$ cat config.mk
export PLATFORM = asap7
export DESIGN_NAME = ama_err_monitor_8bit
export DESIGN_NICKNAME = d
export VERILOG_FILES = /design/src/rtl/ama_err_monitor_8bit.sv
export SDC_FILE = /design/constraint.sdc
export NUM_CORES = 1
export LEC_CHECK = 0
export ABC_AREA = 0
export ABC_CLOCK_PERIOD_IN_PS = 766
export BUFFER_PORTS_ARGS = -buffer_cell BUFx2_ASAP7_75t_R
export CORE_ASPECT_RATIO = 1.1
export CORE_UTILIZATION = 40
export CORNER = BC
export DETAILED_ROUTE_END_ITERATION = 10
export GPL_TIMING_DRIVEN = 0
export PLACE_DENSITY = 0.67
export SYNTH_ARGS = -nofsm -noshare
export SYNTH_HDL_FRONTEND = slang
export SYNTH_SLANG_ARGS = --single-unit
$ cat constraint.sdc
# times in ps, capacitances in fF
create_clock -name clk -period 766 [get_ports clk]
set_input_delay 0 -clock clk [delete_from_list [all_inputs] [get_ports clk]]
set_output_delay 0 -clock clk [all_outputs]
set_load 2 [all_outputs]
$ cat src/rtl/ama_err_monitor_8bit.sv
// Error-statistics monitor for an 8-bit approximate adder slice.
// Each accepted sample is compared with the exact sum, and the error distance is accumulated over a programmable window.
module ama_err_monitor_8bit #(
  parameter int WINDOW = 256,
  parameter int CNT_W  = 16,
  parameter int SUM_W  = 24
) (
  input  logic             clk,
  input  logic             rst_n,
  input  logic             start,
  input  logic             in_valid,
  output logic             in_ready,
  input  logic [7:0]       A,
  input  logic [7:0]       B,
  input  logic             Cin,
  input  logic [7:0]       S_appr,
  input  logic             Cout_appr,
  output logic             busy,
  output logic             done,
  output logic [CNT_W-1:0] sample_cnt,
  output logic [CNT_W-1:0] err_cnt,
  output logic [SUM_W-1:0] ed_sum,
  output logic [8:0]       ed_max
);

  localparam logic [CNT_W-1:0] WIN = CNT_W'(WINDOW);

  typedef enum logic [1:0] {
    IDLE,
    RUN,
    DONE
  } state_e;

  state_e           state_q, state_d;
  logic [CNT_W-1:0] acc_q, acc_d;
  logic [CNT_W-1:0] sample_cnt_q, sample_cnt_d;
  logic [CNT_W-1:0] err_cnt_q, err_cnt_d;
  logic [SUM_W-1:0] ed_sum_q, ed_sum_d;
  logic [8:0]       ed_max_q, ed_max_d;

  // Stage-1 sample registers.
  logic             s1_vld_q;
  logic [7:0]       s1_a_q, s1_b_q;
  logic             s1_cin_q;
  logic [8:0]       s1_appr_q;

  logic             accept;
  logic             start_run;
  logic [8:0]       exact;
  logic [8:0]       ed;
  logic [SUM_W:0]   sum_ext;

  assign busy      = (state_q == RUN);
  assign done      = (state_q == DONE);
  assign in_ready  = busy && (acc_q < WIN);
  assign accept    = in_valid && in_ready;
  assign start_run = start && (state_q != RUN);

  // Stage-2 arithmetic: exact 9-bit sum and absolute error distance.
  always_comb begin
    exact   = 9'(s1_a_q) + 9'(s1_b_q) + 9'(s1_cin_q);
    ed      = (exact >= s1_appr_q) ? (exact - s1_appr_q) : (s1_appr_q - exact);
    sum_ext = {1'b0, ed_sum_q} + (SUM_W + 1)'(ed);
  end

  // NOTE: every always_comb output gets a default first, otherwise the
  // branches that leave it unassigned would infer a latch.
  always_comb begin
    state_d      = state_q;
    acc_d        = acc_q;
    sample_cnt_d = sample_cnt_q;
    err_cnt_d    = err_cnt_q;
    ed_sum_d     = ed_sum_q;
    ed_max_d     = ed_max_q;

    if (s1_vld_q) begin
      sample_cnt_d = sample_cnt_q + CNT_W'(1);
      if (ed != 9'd0) err_cnt_d = err_cnt_q + CNT_W'(1);
      ed_sum_d = sum_ext[SUM_W] ? {SUM_W{1'b1}} : sum_ext[SUM_W-1:0];
      if (ed > ed_max_q) ed_max_d = ed;
      // The last sample of the window retires on the same edge that enters DONE.
      if (acc_q == WIN) state_d = DONE;
    end

    if (accept) acc_d = acc_q + CNT_W'(1);

    if (start_run) begin
      state_d      = RUN;
      acc_d        = '0;
      sample_cnt_d = '0;
      err_cnt_d    = '0;
      ed_sum_d     = '0;
      ed_max_d     = '0;
    end
  end

  // NOTE: sequential state uses non-blocking assignments so every register
  // samples the pre-edge values regardless of statement order.
  always_ff @(posedge clk or negedge rst_n) begin
    if (!rst_n) begin
      state_q      <= IDLE;
      acc_q        <= '0;
      sample_cnt_q <= '0;
      err_cnt_q    <= '0;
      ed_sum_q     <= '0;
      ed_max_q     <= '0;
      s1_vld_q     <= 1'b0;
    end else begin
      state_q      <= state_d;
      acc_q        <= acc_d;
      sample_cnt_q <= sample_cnt_d;
      err_cnt_q    <= err_cnt_d;
      ed_sum_q     <= ed_sum_d;
      ed_max_q     <= ed_max_d;
      s1_vld_q     <= accept;
    end
  end

  // NOTE: the stage-1 payload has no reset; it is only consumed while
  // s1_vld_q is set, and s1_vld_q is reset.
  always_ff @(posedge clk) begin
    if (accept) begin
      s1_a_q    <= A;
      s1_b_q    <= B;
      s1_cin_q  <= Cin;
      s1_appr_q <= {Cout_appr, S_appr};
    end
  end

  assign sample_cnt = sample_cnt_q;
  assign err_cnt    = err_cnt_q;
  assign ed_sum     = ed_sum_q;
  assign ed_max     = ed_max_q;

endmodule

==> metrics.md, run 1 <==
| Metric | Value |
|---|---|
| Die Width | `18.2 um` |
| DP Area | `129 um2` |
| Required time of the critical path | `805 ps` |
| Total grt overflow | `0` |
| Antenna Violating Nets Remaining | `0` |
| Dpl hpwl | `1900 um` |
| CTS Buf Count | `9` |
| Mean Syn Cell Area | `0.134 um2` |
| Outcome | `completed` |
| Clock power frac | `39.4%` |
| RePlAce Congestion | `0.569` |
| Fmax | `1.63 GHz` |
| M3 wire len | `1320 um` |
| Top Ports | `98` |
| Fin area | `139 um2` |
| Worst-skew pair later-pin latency | `53 ps` |
| Synthesis Warnings | `1` |
| Switching share of power | `30.5%` |
| Final core occ | `49.3%` |
| Maxcap violations | `0` |
| Pwr/cell area | `2140 nW/um2` |
| Relative slew margins | `49.9%` |
| CP arrival | `654 ps` |
| H-tree Lvls | `3` |
| Critical path's most frequent cell | `FAx1` |
| Via count | `8850` |
| Post-synthesis cell type count | `58` |
| Iter 0 DRT Violations | `186` |
| Worst-path clk slew | `26 ps` |
| Final worst-path cycle share | `80.3%` |
| FF+latch count, synth | `110` |
| Actual slew at the worst max-slew pin | `160 ps` |
| CP startpoint kind | `register` |
| Share of post-route cells with drive strength above 1 | `41.8%` |
| Delay-heaviest family, CP | `adder cells` |
| Routed WL | `2540 um` |
| Cell count after synthesis | `858` |
| Comb pwr share | `7.1%` |
| DRC viols | `0` |
| First drt pass iteration count | `4` |
| Crit-path cells | `FAx1, INVx3, FAx1, MAJx2, AOI21x1, MAJx2, AO211x2, AOI21x1, OAI21x1, AND2x2, FAx1, OR3x1, OA221x2, OA211x2, OA31x2, OAI22x1, BUFx3, AO21x1, OA211x2` |
| Top_reg_cell synth | `DFFASRHQNx1` |
| Port Buffers | `97` |
| Post-synthesis cell area | `115 um2` |
| Synth top area share | `27.7%` |
| Asr flop ratio synth | `76.4%` |
| Setup TNS | `0 ps` |
| Sequential fraction of the synthesis area | `34.3%` |
| Worst Setup End Kind | `register` |
| Setup CP Type | `register to register` |
| FP Rows | `65` |
| Antenna cells | `0` |
| # setup viols final | `0` |
| Crit path max fanout | `10` |
| Die area | `359 um2` |
| # clock sinks | `110` |
| Crit path max-delay cell type | `FAx1` |
| CORE AREA | `282 um2` |
| Final Slew Violations | `0` |
| GRT Total Usage | `8.58%` |
| Root Buffer | `BUFx4` |
| RSZ-0062 raised after global routing | `false` |
| Final layout net count | `1188` |
| Leading area contributor after synthesis | `DFFASRHQNx1` |
| Final Hold Slack | `2.30 ps` |
| Fill cell count | `1556` |
| Largest net degree at the start of global routing | `85` |
| Psw | `0.0908 mW` |
| Leak | `92.9 nW` |
| CTS Buffer Depth | `2` |
| Int Pwr | `0.206 mW` |
| Initial Util | `40.7%` |
| CP peak stage delay | `111 ps` |
| Vias in the first global route | `8183` |
| Worst vdd ir | `1.16 mV` |
| HP Class | `primary input to async pin` |
| Synth top area cells | `DFFASRHQNx1 (28%), DFFHQNx1 (6.6%), AO21x1 (4.7%), AND3x1 (4.5%), NAND2x1 (4.2%)` |
| Fin crit period | `615 ps` |
| Die height | `19.8 um` |
| Post-DR wirelength/cell | `1.97 um` |
| CP Buf/Inv Count | `2` |
| CTS tree | `built` |
| Number of vias per cell | `6.87` |
| Routed M4 length | `186 um` |
| Area grow syn2layout | `21.2%` |
| Layout Skew | `4.47 ps` |
| Post_cts resized | `0` |
| M2 WL | `976 um` |
| Flop pwr share | `53.5%` |
| First-pass GRT wire length | `3970 um` |
| Final Hold Vio Count | `0` |
[power groups by stage]
stage	Sequential, mW	Clock, mW	Combinational [mW]
finish	0.159	0.117	0.0210
global route	0.159	0.125	0.0222
detailed placement	0.165	0	0.0111
CTS	0.159	0.119	0.0186
global placement	0.165	0	0.0111
floorplan	0.165	0	0.00420
[path summary, 6_finish.rpt]
check,startpoint,cells after the start,to,slack [ps]
max in group asynchronous,rst_n,8,sample_cnt[15]$_DFFE_PN0P_,683
setup / recovery,s1_b_q[0]$_DFFE_PP_,19,ed_sum[0]$_DFFE_PN0P_,151
min in group clk,A[1],6,s1_a_q[1]$_DFFE_PP_,3
hold / removal,rst_n,6,ed_sum[2]$_DFFE_PN0P_,2
setup reg to reg,s1_b_q[0]$_DFFE_PP_,19,ed_sum[0]$_DFFE_PN0P_,151
hold reg to reg,ed_sum[23]$_DFFE_PN0P_,1,ed_sum[23]$_DFFE_PN0P_,40
[cells by family after synthesis]
logic type	synth area share (%)
AOI/OAI and AO/OA	23.1
xor gates and xnor gates	5.66
adders and majority gates	3.17
buffers and inverters	6.47
DFF	34.3
other	0.0381
and+or+nand+nor	27.3
[cells in the mapped netlist (6+ instances only)]
cell	count
AOI21x1	18
OR2x2	35
AOI211x1	12
OA211x2	22
BUFx2	23
INVx1	89
OR3x1	43
MAJx2	20
BUFx3	7
DFFASRHQNx1	84
XNOR2x2	24
AO22x1	6
NOR2x1	38
AND4x1	10
AO21x1	62
AND2x2	41
OA21x2	30
DFFHQNx1	26
XOR2x2	10
OR2x4	7
NAND3x1	7
AO32x1	6
OAI21x1	27
NAND2x1	55
OR4x1	14
AND3x1	59
[final cells by class]
class                           instances  area, um2  area share (%)
Sequential cell                       110       39.4            28.3
Tie cell                               84       3.67            2.64
Buffer                                 37       3.41            2.45
Clock buffer                           11       1.06           0.765
Tap cell                              130       3.79            2.72
Timing Repair Buffer                  201       15.1            10.9
Clock inverter                          5      0.714           0.513
Inverter                               91       4.02            2.89
Multi-Input combinational cell        619       68.0            48.8
[cells in the final DEF (no fill, tap or decap), drive strengths merged, types with 26 or more instances in the layout]
master / n
BUF: 249
OR3: 50
XNOR2: 29
DFFHQN: 26
AND3: 60
AND2: 42
DFFASRHQN: 84
NAND2: 58
TIEHI: 84
NOR2: 38
AO21: 64
OA21: 30
INV: 95
OAI21: 27
OR2: 43
[metrics by stage]
stage | std cells | setup WS [ps] | total power [mW]
2_1_floorplan | 941 | 213 | 0.169
3_3_place_gp | 1168 | 162 | 0.176
3_5_place_dp | 1168 | 157 | 0.176
4_1_cts | 1281 | 152 | 0.297
5_1_grt | 1288 | 133 | 0.306
6_report | 1288 | 151 | 0.297
[repair_timing]
action / CTS / global route
endpoints found under the hold margin: 39 / 45
setup buffers: 0 / 0
hold buffers: 97 / 5
[sequential cells by signal, summed over array words and instances, names as in the netlist]
| signal | cells |
|---|---|
| acc_q | 16 |
| ed_max | 9 |
| ed_sum | 24 |
| err_cnt | 16 |
| s1_a_q | 8 |
| s1_appr_q | 9 |
| s1_b_q | 8 |
| s1_cin_q | 1 |
| s1_vld_q | 1 |
| sample_cnt | 16 |
| state_q | 2 |
[worst register-to-register path, stage by stage (launching register included)]
cell and delay [ps]:
DFFHQNx1 49, FAx1 39, INVx3 13, FAx1 111, MAJx2 50, AOI21x1 14, MAJx2 22, AO211x2 29
AOI21x1 19, OAI21x1 20, AND2x2 23, FAx1 23, OR3x1 30, OA221x2 20, OA211x2 24, OA31x2 23
OAI22x1 19, BUFx3 26, AO21x1 24, OA211x2 22
[metal layers]
metal | GRT usage (%) | up-vias | share of wire (%)
M1 | - | 3468 | -
M7 | 0 | - | 0
M3 | 18.7 | 361 | 52
M4 | 2.01 | 67 | 7.3
M2 | 19.0 | 4954 | 38
M5 | 1.82 | 0 | 2.2
M6 | 0 | 0 | 0
No activity file was read; power rests on OpenSTA's default activity.
==> inputs of run 2 (changes only) <==
ABC_AREA = 1   (was 0)
ABC_CLOCK_PERIOD_IN_PS = 580   (was 766)
clock period = 580 ps   (was 766 ps; I/O delays follow)
==> metrics.md, run 2 <==
| Metric | Value |
|---|---|
| FF+latch count, synth | `110 (unchanged)` |
| Routed WL | `2720 um (+7.0%)` |
| Asr flop ratio synth | `76.4% (unchanged)` |
| Total grt overflow | `0 (unchanged)` |
| CP arrival | `597 ps (-58 ps)` |
| Final Worst Setup Slack | `30.2 ps (-121 ps)` |
| CORE AREA | `310 um2 (+9.9%)` |
| DRC viols | `0 (unchanged)` |
| CTS Buffer Depth | `2 (unchanged)` |
| # clock sinks | `110 (unchanged)` |
| Root Buffer | `BUFx4` |
| Leading cell type by number of instances after synthesis | `INVx1` |
| CTS Buf Count | `9 (unchanged)` |
| Die Width | `19.0 um (+4.5%)` |
| Final worst-path cycle share | `94.8% (+15 points)` |
| Sequential fraction of the synthesis area | `31.1% (-3.2 points)` |
| Iter 0 DRT Violations | `217 (+17%)` |
| Fmax | `1.82 GHz (+12%)` |
| Leading area contributor after synthesis | `DFFASRHQNx1` |
| RePlAce Congestion | `0.560 (-1.5%)` |
| Die area | `392 um2 (+9.3%)` |
| Vias in the first global route | `9017 (+10%)` |
| H-tree Lvls | `3 (unchanged)` |
| Pre-CTS setup slack | `19.3 ps (-138 ps)` |
| Top_reg_cell synth | `DFFASRHQNx1` |
| CP Buf/Inv Count | `3 (+1)` |
| GRT Total Usage | `8.55% (-0.023 points)` |
| CP startpoint kind | `register` |
| Post-synthesis cell area | `127 um2 (+10%)` |
| Final layout net count | `1382 (+16%)` |
| CTS tree | `built` |
| Share of post-route cells with drive strength above 1 | `27.6% (-14 points)` |
| Number of vias per cell | `6.48 (-5.7%)` |
| Setup CP Type | `register to register` |
| # setup viols final | `0 (unchanged)` |
| First drt pass iteration count | `4 (unchanged)` |
| Setup TNS | `0 ps (unchanged)` |
| Fin crit period | `550 ps (-65.0 ps)` |
| Post-DR wirelength/cell | `1.83 um (-7.3%)` |
| Crit path max fanout | `10 (unchanged)` |
| RSZ-0062 raised after global routing | `false` |
| Post_cts resized | `0 (unchanged)` |
| Synthesis Warnings | `1 (unchanged)` |
| Antenna Violating Nets Remaining | `0 (unchanged)` |
| Antenna cells | `0 (unchanged)` |
| Actual slew at the worst max-slew pin | `77.1 ps (-83.1 ps)` |
| Worst-path clk slew | `29 ps (+3 ps)` |
| Fill cell count | `1679 (+7.9%)` |
| Mean Syn Cell Area | `0.122 um2 (-8.9%)` |
| Most common cell after layout, fill and taps aside | `BUFx2` |
| Max FFs per register | `24 (unchanged)` |
| Crit path from | `s1_b_q[0]$_DFFE_PP_` |
| Initial Util | `40.9% (+0.20 points)` |
| First-pass GRT wire length | `4410 um (+11%)` |
| Area grow syn2layout | `20.6%` |
| Delay-heaviest family, CP | `compound AO/OA/AOI/OAI gates` |
| Layout Skew | `5.07 ps (+0.593 ps)` |
| Die height | `20.7 um (+4.6%)` |
| Via count | `9645 (+9.0%)` |
| Synth top area cells | `DFFASRHQNx1 (25%), OAI21x1 (9.2%), NOR2x1 (8.7%), NAND2x1 (8.6%), AOI21x1 (7.1%)` |
| Cell count after synthesis | `1040 (+21%)` |
| Outcome | `completed` |
| Worst-skew pair later-pin latency | `53 ps (about the same)` |
| Final Slew Violations | `0 (unchanged)` |
| Required time of the critical path | `627 ps (-178 ps)` |
| Relative slew margins | `75.9% (+26 points)` |
| HP Class | `primary input to async pin` |
| Synth top cells by count | `INVx1 (175), NOR2x1 (126), NAND2x1 (124), OAI21x1 (100), DFFASRHQNx1 (84)` |
| Post-synthesis cell type count | `35 (-40%)` |
| Critical path's most frequent cell | `OAI21x1` |
| FP Rows | `68 (+4.6%)` |
| Crit path max-delay cell type | `DFFHQNx1` |
| Top Ports | `98 (unchanged)` |
| Crit-path cells | `FAx1, INVx2, FAx1, INVx1, OAI21x1, AOI21x1, OAI21x1, NAND2x1, NOR2x1, AOI21x1, OAI21x1, AOI21x1, NAND2x1, NAND2x1, FAx1, AOI21x1, OAI21x1, OA21x2, OAI21x1, BUFx6f, OAI21x1, OAI21x1` |
| Crit Reg-Reg Startpoint | `s1_b_q[0]$_DFFE_PP_` |
| CP peak stage delay | `49 ps (-62 ps)` |
| Final Hold Vio Count | `0 (unchanged)` |
| Dpl hpwl | `2110 um (+11%)` |
| Most frequent cells in the layout | `BUFx2 (231), INVx1 (175), NOR2x1 (126)` |
| Maxcap violations | `0 (unchanged)` |
| Port Buffers | `97 (unchanged)` |
| Largest net degree at the start of global routing | `85 (unchanged)` |
| Worst Setup End Kind | `register` |
| Synth top area share | `25.1% (-2.6 points)` |
-- run 2: cell count changes after synthesis, sizes merged, moves of 23 or more --
| cell | delta |
|---|---|
| OAI21 | +73 |
| AOI21 | +59 |
| INV | +86 |
| XOR2 | +23 |
| OR3 | -50 |
| NOR2 | +91 |
| OR2 | -39 |
| NAND2 | +76 |
-- run 2: area by class of cell --
class                   count  area [um2]  share of cell area, %
multi-input cells         720        76.7                   50.2
plain buffers              32        2.87                   1.88
clock inverters             6        1.05                  0.687
inverters                 177        7.77                   5.08
clock buffers              10        1.36                  0.887
well taps                 136        3.97                   2.59
tie cells                  84        3.67                   2.40
repair buffers            213        16.1                   10.5
flip-flops and latches    110        39.4                   25.8
-- run 2: cell families after synthesis --
group / after synthesis / synth area share [%]
other: 1 / 0.0345
buffers and inverters: 209 / 8.39
DFF: 110 / 31.1
xor gates and xnor gates: 41 / 5.19
adders and majority gates: 7 / 1.01
AOI/OAI and AO/OA: 267 / 23.2
and+or+nand+nor: 405 / 31.1
-- run 2: metrics by stage --
stage | std cells | instance area, um2 | hold slack, ps | util (%)
final | 1488 | 153 | 3.44 | 49.3
after global routing | 1488 | 153 | 3.07 | 49.3
after CTS | 1478 | 152 | 0.685 | 48.9
after detailed placement | 1356 | 141 | 15.5 | 45.6
after global placement | 1356 | 141 | 15.4 | 45.6
after floorplan | 1123 | 130 | -16.9 | -
-- run 2: final timing paths --
path | to | depth (start not counted) | slack (ps)
min | ed_sum[8]$_DFFE_PN0P_ | 6 | 3
max reg2reg | ed_sum[2]$_DFFE_PN0P_ | 22 | 30
min in group clk | ed_sum[10]$_DFFE_PN0P_ | 6 | 4
min reg2reg | ed_sum[1]$_DFFE_PN0P_ | 1 | 39
max in group asynchronous | s1_vld_q$_DFF_PN0_ | 7 | 515
max | ed_sum[2]$_DFFE_PN0P_ | 22 | 30
-- run 2: worst register-to-register path, stage by stage (launching register included) --
cell	delay (ps)
DFFHQNx1	49
FAx1	35
INVx2	18
FAx1	42
INVx1	28
OAI21x1	21
AOI21x1	14
OAI21x1	28
NAND2x1	21
NOR2x1	16
AOI21x1	10
OAI21x1	17
AOI21x1	28
NAND2x1	17
NAND2x1	21
FAx1	37
AOI21x1	18
OAI21x1	23
OA21x2	27
OAI21x1	24
BUFx6f	28
OAI21x1	14
OAI21x1	9
-- run 2: repair_timing --
item                                    4_1_cts  5_1_grt
endpoints found under the hold margin        30       84
setup buffers                                 0        3
endpoints found under the setup margin        0       10
hold buffers                                106        5
-- run 2: routing by layer --
layer / up-vias / global-route usage (%) / routed length, um / part of all wire (%)
M2: 5332 / 19.3 / 1050 / 38
M4: 59 / 1.71 / 164 / 6.0
M7: - / 0 / 0 / 0
M3: 391 / 19.0 / 1470 / 54
M1: 3860 / - / - / -
M5: 3 / 1.15 / 37 / 1.4
M6: 0 / 0 / 4 / 0.15
Power of run 2 is not shown: default switching activity piles up to over one toggle a cycle in this logic, so the estimate is an artifact.
